===== config.mk =====
export PLATFORM = ihp-sg13g2
export DESIGN_NAME = pipelined_prefix_addsub
export DESIGN_NICKNAME = d
export VERILOG_FILES = /design/src/rtl/pipelined_prefix_addsub.sv
export SDC_FILE = /design/constraint.sdc
export NUM_CORES = 1
export LEC_CHECK = 0
export BUFFER_PORTS_ARGS = -buffer_cell sg13g2_buf_4
export CAP_MARGIN = 15
export CELL_PAD_IN_SITES_DETAIL_PLACEMENT = 0
export CELL_PAD_IN_SITES_GLOBAL_PLACEMENT = 1
export CORE_UTILIZATION = 48
export CTS_CLUSTER_DIAMETER = 30
export DETAILED_ROUTE_END_ITERATION = 8
export PLACE_DENSITY_LB_ADDON = 0.1
export SLEW_MARGIN = 25
export SYNTH_ARGS = -nofsm -noshare
export SYNTH_HDL_FRONTEND = slang
export SYNTH_SLANG_ARGS = --single-unit

===== constraint.sdc =====
create_clock -name clk -period 1.8 [get_ports clk]
set_input_delay 0.27 -clock clk [delete_from_list [all_inputs] [get_ports clk]]
set_output_delay 0.27 -clock clk [all_outputs]
set_load 0.02 [all_outputs]

===== src/rtl/pipelined_prefix_addsub.sv =====
// rtl/pipelined_prefix_addsub.sv - three-stage Brent-Kung add/subtract unit with saturation and valid/ready backpressure
module pipelined_prefix_addsub #(
    parameter int WIDTH      = 32,
    parameter int GROUP_SIZE = 8
) (
    input  logic             clk,
    input  logic             rst,
    input  logic             in_valid,
    output logic             in_ready,
    input  logic [WIDTH-1:0] a,
    input  logic [WIDTH-1:0] b,
    input  logic             cin,
    input  logic             sub,
    input  logic             sat_en,
    output logic             out_valid,
    input  logic             out_ready,
    output logic [WIDTH-1:0] sum,
    output logic             cout,
    output logic             ovf,
    output logic             sat
);

    localparam int NG     = WIDTH / GROUP_SIZE;
    localparam int LOG_NG = $clog2(NG);

    logic adv1, adv2, adv3;
    logic v1_q, v2_q, v3_q;

    // stage 1: per-bit propagate/generate and per-group (G,P)
    logic [WIDTH-1:0] p1_q, p1_d, g1_q, g1_d;
    logic [NG-1:0]    gg1_q, gg1_d, gp1_q, gp1_d;
    logic             cin1_q, sat1_q, amsb1_q;

    // stage 2: carry into every group; entry NG is the carry out of the MSB
    logic [WIDTH-1:0] p2_q, g2_q;
    logic [NG:0]      gc2_q, gc2_d;
    logic             sat2_q, amsb2_q;

    // stage 3: registered results
    logic [WIDTH-1:0] sum_q, sum_d;
    logic             cout_q, cout_d, ovf_q, ovf_d, sat_q, sat_d;

    // Bubble-collapsing handshake: a stage moves when it is empty or its successor moves
    always_comb begin
        adv3     = !v3_q | out_ready;
        adv2     = !v2_q | adv3;
        adv1     = !v1_q | adv2;
        in_ready = adv1;
    end

    // Condition operand B and compute bit and group generate/propagate terms
    always_comb begin : s1_comb
        logic [WIDTH-1:0] bx;
        logic             c;
        logic             pp;
        bx    = sub ? ~b : b;
        p1_d  = a ^ bx;
        g1_d  = a & bx;
        gg1_d = '0;
        gp1_d = '0;
        c     = 1'b0;
        pp    = 1'b0;
        for (int k = 0; k < NG; k++) begin
            c  = 1'b0;
            pp = 1'b1;
            for (int j = 0; j < GROUP_SIZE; j++) begin
                c  = g1_d[k*GROUP_SIZE+j] | (p1_d[k*GROUP_SIZE+j] & c);
                pp = pp & p1_d[k*GROUP_SIZE+j];
            end
            gg1_d[k] = c;
            gp1_d[k] = pp;
        end
    end

    // Brent-Kung prefix over the groups, then fold in carry-in to get each group's carry
    always_comb begin : s2_comb
        logic [NG-1:0] ng;
        logic [NG-1:0] np;
        ng = gg1_q;
        np = gp1_q;
        for (int l = 0; l < LOG_NG; l++) begin
            for (int i = 0; i < NG; i++) begin
                if (((i + 1) % (1 << (l + 1))) == 0) begin
                    ng[i] = ng[i] | (np[i] & ng[i-(1<<l)]);
                    np[i] = np[i] & np[i-(1<<l)];
                end
            end
        end
        for (int l = LOG_NG - 2; l >= 0; l--) begin
            for (int i = 0; i < NG; i++) begin
                if ((((i + 1) % (1 << (l + 1))) == (1 << l)) && (i >= (1 << (l + 1)))) begin
                    ng[i] = ng[i] | (np[i] & ng[i-(1<<l)]);
                    np[i] = np[i] & np[i-(1<<l)];
                end
            end
        end
        gc2_d[0] = cin1_q;
        for (int k = 0; k < NG; k++) begin
            gc2_d[k+1] = ng[k] | (np[k] & cin1_q);
        end
    end

    // Ripple each group from its carry, derive flags and clamp on overflow when enabled
    always_comb begin : s3_comb
        logic [WIDTH-1:0] raw;
        logic             c;
        logic             c_msb;
        raw   = '0;
        c     = 1'b0;
        c_msb = 1'b0;
        for (int k = 0; k < NG; k++) begin
            c = gc2_q[k];
            for (int j = 0; j < GROUP_SIZE; j++) begin
                raw[k*GROUP_SIZE+j] = p2_q[k*GROUP_SIZE+j] ^ c;
                if (k * GROUP_SIZE + j == WIDTH - 1) begin
                    c_msb = c;
                end
                c = g2_q[k*GROUP_SIZE+j] | (p2_q[k*GROUP_SIZE+j] & c);
            end
        end
        cout_d = gc2_q[NG];
        ovf_d  = c_msb ^ gc2_q[NG];
        sat_d  = ovf_d & sat2_q;
        // On overflow both effective operands share A's sign, so A's MSB picks the rail
        if (sat_d) begin
            sum_d = amsb2_q ? {1'b1, {(WIDTH-1){1'b0}}} : {1'b0, {(WIDTH-1){1'b1}}};
        end else begin
            sum_d = raw;
        end
    end

    // Stage 1 register: accept a beat when stage 1 can advance
    always_ff @(posedge clk) begin
        if (rst) begin
            v1_q    <= 1'b0;
            p1_q    <= '0;
            g1_q    <= '0;
            gg1_q   <= '0;
            gp1_q   <= '0;
            cin1_q  <= 1'b0;
            sat1_q  <= 1'b0;
            amsb1_q <= 1'b0;
        end else if (adv1) begin
            v1_q <= in_valid;
            if (in_valid) begin
                p1_q    <= p1_d;
                g1_q    <= g1_d;
                gg1_q   <= gg1_d;
                gp1_q   <= gp1_d;
                cin1_q  <= cin;
                sat1_q  <= sat_en;
                amsb1_q <= a[WIDTH-1];
            end
        end
    end

    // Stage 2 register: group carries plus forwarded bit terms
    always_ff @(posedge clk) begin
        if (rst) begin
            v2_q    <= 1'b0;
            p2_q    <= '0;
            g2_q    <= '0;
            gc2_q   <= '0;
            sat2_q  <= 1'b0;
            amsb2_q <= 1'b0;
        end else if (adv2) begin
            v2_q <= v1_q;
            if (v1_q) begin
                p2_q    <= p1_q;
                g2_q    <= g1_q;
                gc2_q   <= gc2_d;
                sat2_q  <= sat1_q;
                amsb2_q <= amsb1_q;
            end
        end
    end

    // Stage 3 register: results only change when a new beat lands, so they hold while empty or stalled
    always_ff @(posedge clk) begin
        if (rst) begin
            v3_q   <= 1'b0;
            sum_q  <= '0;
            cout_q <= 1'b0;
            ovf_q  <= 1'b0;
            sat_q  <= 1'b0;
        end else if (adv3) begin
            v3_q <= v2_q;
            if (v2_q) begin
                sum_q  <= sum_d;
                cout_q <= cout_d;
                ovf_q  <= ovf_d;
                sat_q  <= sat_d;
            end
        end
    end

    assign out_valid = v3_q;
    assign sum       = sum_q;
    assign cout      = cout_q;
    assign ovf       = ovf_q;
    assign sat       = sat_q;

endmodule


Word-level counts from Yosys, hierarchy flattened
Index checks and enable logic that the tools add are counted.
- reduce and logical (&&, ||, !) cells: 6
- bitwise logic cells: 200
- mux-type cells: 3
- operator list (cell ; number):
    $and A1 B1 Y1 ; 97
    $mux W32 ; 3
    $or A1 B1 Y1 ; 67
    $xor A1 B1 Y1 ; 33
    $and A32 B32 Y32 ; 1
    $not A32 Y32 ; 1
    $xor A32 B32 Y32 ; 1
    $reduce_and A2 Y1 ; 3
    $logic_not A1 Y1 ; 3
- output and inout port bits: 37
- flip-flop bits (word level): 182
- bits of input ports: 71
- logic and storage cells: 228

Depth between registers and ports, before layout
Gate-level depths: netlist of run 1.
- depth in word-level cells: 17
- gate-level depth with buffers: 10
- depth with buffers taken out: 7

Least setup slack after synthesis of run 1
No wires, ideal clock.
- path type: register to register
- start point: register v3_q, in the netlist out_valid
- end point: register p1_q[15]
- path buffers: 3
- data required time: 1674 ps
- arrival: 1131 ps
- slack: 543 ps
- stages on the path, launching flop included: 9
- path through: dfrbpq_1 > nor2b_2 > nand3_1 > and2_1 > buf_2 > buf_4 > buf_2 > nand2_1 > a21oi_1
- word-level cells in the longest chain between the ends: 5
- ends and longest elaborated chain (element ; line ; RTL):
    start, declared ; 27 ; logic v1_q, v2_q, v3_q;
    start signal, assigned ; 187 ; v3_q <= v2_q;
    $logic_not A1 Y1 ; 45 ; adv3 = !v3_q | out_ready;
    $or A1 B1 Y1 ; 45 ;
    $or A1 B1 Y1 ; 46 ; adv2 = !v2_q | adv3;
    $or A1 B1 Y1 ; 47 ; adv1 = !v1_q | adv2;
    named net in_ready ; 9 ; output logic in_ready,
    $reduce_and A2 Y1 (no source line) ; n/a ;
    end signal, assigned ; 146 ; p1_q <= p1_d;
    end, declared ; 30 ; logic [WIDTH-1:0] p1_q, p1_d, g1_q, g1_d;
The timed path passes the listed nets, and every way through them passes these cells.
A chain may end at the register's enable or synchronous reset.

Worst setup path after layout of run 1
- start point: register p2_q[25]
- end point: register sum_q[27], in the netlist sum[27]
- word-level cells in the longest chain between the ends: 15
- elaborated cells on any way between the ends: 16
- classes of those cells: mux: 1; bitwise: 15
- ends and longest elaborated chain (element ; line ; RTL):
    start, declared ; 35 ; logic [WIDTH-1:0] p2_q, g2_q;
    start signal, assigned ; 169 ; p2_q <= p1_q;
    $and A1 B1 Y1 * ; 118 ; c = g2_q[k*GROUP_SIZE+j] | (p2_q[k*GROUP_SIZE+j] & c);
    $or A1 B1 Y1 * ; 118 ;
    $and A1 B1 Y1 * ; 118 ;
    $or A1 B1 Y1 * ; 118 ;
    $and A1 B1 Y1 ; 118 ;
    $or A1 B1 Y1 ; 118 ;
    $and A1 B1 Y1 ; 118 ;
    $or A1 B1 Y1 ; 118 ;
    $and A1 B1 Y1 ; 118 ;
    $or A1 B1 Y1 ; 118 ;
    $and A1 B1 Y1 ; 118 ;
    $or A1 B1 Y1 ; 118 ;
    $xor A1 B1 Y1 ; 122 ; ovf_d = c_msb ^ gc2_q[NG];
    $and A1 B1 Y1 ; 123 ; sat_d = ovf_d & sat2_q;
    $mux W32 * ; 125 ; if (sat_d) begin
    end signal, assigned ; 189 ; sum_q <= sum_d;
    end, declared ; 40 ; logic [WIDTH-1:0] sum_q, sum_d;
Every way passes the cells marked *; elsewhere a longest branch is shown, timed or not.

==> out/metrics.yaml, run 1 <==
clock_network:
  cts_sinks: 176
  clk_pin_slew_ns: 0.03
  cts_buffer_depth: 3
  cts_root_buf: "buf_8"
  cts_resized: 0
  clock_latency_ns: 0.37
  cts_tree: "done"
  cts_made_buffers: 49
  cts_hold_buf: 0
  htree_levels: 5
  post-cts-setup-buffers: 0
timing:
  min_period_ns: 1.57
  max_slew.worst_pin.slew_ns: 0.467
  drv_fanout: 1
  hold_viol: 0
  slew_viol_final: 0
  slew_headroom: 0.814
  fmax_mhz: 639
  setup_viol: 0
  rsz0062_at_grt: "false"
  fin_setup_tns_ns: 0
  fin_crit_sh: 0.870
  worst_clock_skew_ns: 0.00437
setup_path:
  cp_common_cell: "a21oi_2"
  worstPathRequired_ns: 2.05
  critPathMaxStageDelay_ns: 0.28
  cpMaxStageDelayCell: "o21ai_1"
  critPathKind: "reg -> reg"
  crit_chain: "o21ai_1 > a21oi_2 > o21ai_1 > mux2_2 > nor2_2 > buf_1 > a21oi_2 > a21oi_2"
  critPathArrivalTime_ns: 1.81
  end_kind: "register"
  cp_max_fo: 7
  worst_setup_path_start_kind: "register"
power_and_ir_drop:
  p_leak_nw: 1060
  peakVddDrop_mv: 27.4
  power_density_nw_per_um2: 451
  total_power_mw: 10.4
yosys:
  seq_area_frac_synth: 0.460
  syn_inst: 1230
  synth_ff_type: "dfrbpq_1"
  synth_warnings: 1
  synth_seq_cells: 176
  syn_area_sq_um: 18700
  synth.distinct_cells: 36
  syn_avg_cell_area_sq_um: 15.2
detailed_routing:
  drc: 0
  first_pass_iters: 4
  antenna_left: 0
  vias: 8566
  wl_um: 34200
  drtIter0Drc: 324
  vias_per_cell: 5.42
  wire_per_inst_um: 21.6
die:
  die_h_um: 233
  start_util: 0.493
  die_area_sq_um: 54100
  nWellTaps: 0
  dieWidth_um: 233
  core_area_sq_um: 38000
  fp-row-count: 51
  ios: 108
cells_and_area:
  mostFrequentLayoutCells: "nand2_1 (246), a21oi_1 (181), dfrbpq_1 (176), tiehi (176), buf_4 (107)"
  nets: 1637
  syn_to_final_growth_pct: 23.0
  multiInputGateArea_sq_um: 8830
  diodes: 0
  drive_above_1_share: 0.141
  final_common_cell: "nand2_1"
  n_fill_cell: 2082
  seqCellArea_sq_um: 8620
global_route:
  grt_pass1_wl_um: 55200
  metal4_usage: 0
  gr-total-overflow: 0
  track_usage: 0.0849
  grt_pass1_vias: 9273
  antenna_found_initial: 0
  grt_max_degree: 17
  grtUsagemetal2: 0.177
  top_usage_layer: "Metal2"
  metal3_usage: 0.163
run:
  drv_cap: 0
min_path:
  worst_hold_path_type: "in -> reg"
place:
  gp_congestion: 0.553
  dpl.hpwl_um: 27500
  port-buffer-count: 107
outcome:
  status: "complete, but fails checks"
  violations: "fanout limit"
## synthesized netlist by cell type, types with 3 or more instances
master	n	area (sq um)
xnor2_1	39	566
a21oi_1	181	1640
and2_1	7	63.5
a221oi_1	18	261
nand2b_1	18	163
nor4_1	6	65.3
a21oi_2	43	624
nor3_1	11	99.8
dfrbpq_1	176	8620
nand3_1	47	426
nand2_1	246	1790
a22oi_1	23	250
nand3b_1	3	38.1
nor2b_1	17	154
buf_4	4	58.1
inv_1	41	223
or2_1	3	27.2
o21ai_1	79	717
dlygate4sd2_1	6	87.1
a21o_1	12	152
and3_1	8	102
nand4_1	9	98.0
buf_1	79	573
buf_2	19	172
xor2_1	81	1180
buf_8	7	165
nor2_1	33	240
or3_1	4	50.8
## metrics by stage
stage | area, sq um | util | hold WS (ns) | std cells | setup WS (ns)
after global routing | 23000 | 0.606 | 0.0539 | 1580 | 0.0732
final | 23000 | 0.606 | 0.0696 | 1580 | 0.235
after detailed placement | 21500 | 0.564 | 0.282 | 1515 | 0.240
after floorplan | 20000 | - | 0.261 | 1405 | 0.543
after global placement | 21500 | 0.564 | 0.279 | 1515 | 0.294
after CTS | 23000 | 0.606 | 0.0563 | 1580 | 0.225
## worst max-delay path: cells and delay by family, from the launching register on
family	cells	cell delay [ns]
DFF	1	0.20
buffers and inverters	1	0.20
and+or+nand+nor	1	0.14
muxes	1	0.26
AOI/OAI and AO/OA	5	0.65
## worst paths after layout
check	to	start	cells after the start	slack, ns
max	sum[27]	p2_q[25]	8	0.23
min	cin1_q	cin	3	0.07
max reg2reg	sum[27]	p2_q[25]	8	0.23
min reg2reg	gg1_q[0]	gg1_q[0]	2	0.29
## metal layers
metal / share of wire / wire, um
Metal5: 0 / 0
Metal4: 0.0067 / 228
Metal3: 0.53 / 18200
Metal2: 0.46 / 15700
## state kept, by name, summed over array words and instances (netlist names), 4 cells and up
name	flops
g1_q	28
gp1_q	4
p2_q	32
sum	32
p1_q	32
g2_q	28
gc2_q	5
gg1_q	4
## final cells by class
class                   instances  area share
multi-input cells             897       0.383
inverters                      41     0.00968
tie cells                     176      0.0554
flip-flops and latches        176       0.374
repair buffers                225       0.108
clock buffers                  49      0.0653
clock inverters                16     0.00378
## where the power goes
| group | switching (mW) | total, mW | internal [mW] |
|---|---|---|---|
| clock network | 1.26 | 3.93 | 2.66 |
| registers | 0.0719 | 5.58 | 5.51 |
| logic | 0.503 | 0.876 | 0.373 |
| total | 1.84 | 10.4 | 8.55 |
## cells by family after synthesis
family | after synthesis | synth area share
muxes | 3 | 0.00310
xor gates and xnor gates | 120 | 0.0929
DFF | 176 | 0.460
other | 1 | 0.000387
AOI/OAI and AO/OA | 356 | 0.195
buffers and inverters | 156 | 0.0683
and+or+nand+nor | 418 | 0.181
Power figures use the tool's default switching activity.
==> run 2: changes to the inputs <==
--- a/config.mk
+++ b/config.mk
@@ -9,7 +9,7 @@
 export CAP_MARGIN = 15
 export CELL_PAD_IN_SITES_DETAIL_PLACEMENT = 0
 export CELL_PAD_IN_SITES_GLOBAL_PLACEMENT = 1
-export CORE_UTILIZATION = 48
+export CORE_UTILIZATION = 38
 export CTS_CLUSTER_DIAMETER = 30
 export DETAILED_ROUTE_END_ITERATION = 8
 export PLACE_DENSITY_LB_ADDON = 0.1
==> run 2 against run 1 <==
- the run still ends with fanout limit unresolved
- sequential power is essentially flat
- utilization shrank 13 points
- register-to-register slack gained 0.06 ns
- largest cell class unchanged
==> out/metrics.yaml, run 2 (synthesis results as in run 1) <==
power_and_ir_drop:
  total_power_mw: 10.4
  p_leak_nw: 1710
  peakVddDrop_mv: 11.4
  power_density_nw_per_um2: 451
timing:
  rsz0062_at_grt: "false"
  drv_fanout: 1
  hold_viol: 0
  fin_crit_sh: 0.834
  min_period_ns: 1.50
  slew_headroom: 0.865
  fmax_mhz: 666
  setup_viol: 0
  fin_setup_tns_ns: 0
  slew_viol_final: 0
  layout_setup_ws_ns: 0.298
  hold_slack_ns: 0.0633
  max_slew.worst_pin.slew_ns: 0.337
  worst_clock_skew_ns: 0.00538
place:
  dpl.hpwl_um: 28800
  gp_congestion: 0.515
  pre_cts_slack_ns: 0.296
  port-buffer-count: 107
  dpl-instance-area_sq_um: 21400
  dp.cells: 1514
cells_and_area:
  fin_area_sq_um: 23000
  syn_to_final_growth_pct: 22.9
  final_common_cell: "nand2_1"
  multiInputGateArea_sq_um: 8830
  mostFrequentLayoutCells: "nand2_1 (246), a21oi_1 (181), dfrbpq_1 (176), tiehi (176), buf_4 (109)"
  final_core_util: 0.474
  n_fill_cell: 2946
  drive_above_1_share: 0.144
  nets: 1636
  final_cells: 1579
  seqCellArea_sq_um: 8620
  diodes: 0
die:
  die_h_um: 257
  ios: 108
  start_util: 0.386
  dieWidth_um: 257
  nWellTaps: 0
  die_area_sq_um: 66100
  fp-row-count: 58
  core_area_sq_um: 48600
global_route:
  grtUsagemetal2: 0.144
  grt_max_degree: 17
  track_usage: 0.0724
  gr-total-overflow: 0
  metal3_usage: 0.144
  grt_pass1_vias: 9351
  antenna_found_initial: 0
  metal4_usage: 0
  top_usage_layer: "Metal2"
  grt_pass1_wl_um: 56500
setup_path:
  critPathKind: "reg -> reg"
  worst_setup_path_start_kind: "register"
  cp_max_fo: 8
  critPathArrivalTime_ns: 1.75
  r2r_cells: 8
  worstPathRequired_ns: 2.05
  end_kind: "register"
detailed_routing:
  drc: 0
  vias_per_cell: 5.39
  wire_per_inst_um: 22.6
  wl_um: 35700
  vias: 8504
  antenna_left: 0
  first_pass_iters: 4
  drtIter0Drc: 312
clock_network:
  cts_hold_buf: 0
  cts_tree: "done"
  clk_pin_slew_ns: 0.03
  clock_latency_ns: 0.37
  cts_buffer_depth: 3
  post-cts-setup-buffers: 0
  cts_made_buffers: 49
  cts_sinks: 176
  cts_root_buf: "buf_8"
  cts_resized: 0
  htree_levels: 5
outcome:
  violations: "fanout limit"
  status: "complete, but fails checks"
min_path:
  holdPathStages: 3
  worst_hold_path_type: "in -> reg"
run:
  drv_cap: 0
==> run 2: cell count changes in the layout (fill, tap and decap cells not counted), sizes merged <==
cell and delta:
buf -1
==> run 2: worst paths after layout <==
path / from / end / slack [ns]
worst max-delay path: p2_q[25] / sum[30] / 0.30
worst min register to register: sum[16] / sum[16] / 0.29
worst min-delay path: sat_en / sat1_q / 0.06
worst max register to register: p2_q[25] / sum[30] / 0.30
==> run 2: critical path, cell delays in order (launching register included) <==
cell and delay [ns]:
dfrbpq_1 0.20, o21ai_1 0.11, a21oi_2 0.07, o21ai_1 0.23, mux2_2 0.24, nor2_2 0.17
buf_1 0.19, nand3_1 0.09, a21oi_1 0.07
==> run 2: per-layer routing <==
metal   share of wire  wire length (um)
Metal2           0.45             16000
Metal3           0.55             19600
Metal4         0.0038               136
Metal5              0                 0
==> run 2: layout make-up <==
type	instances	area share
flip-flops and latches	176	0.374
tie cells	176	0.0555
inverters	41	0.00969
clock buffers	49	0.0653
multi-input cells	897	0.384
clock inverters	16	0.00378
repair buffers	224	0.108
==> run 2: report_power, final <==
part           internal, mW  switching [mW]
combinational         0.370           0.508
sequential             5.51          0.0713
clock                  2.66            1.27
total                  8.54            1.85
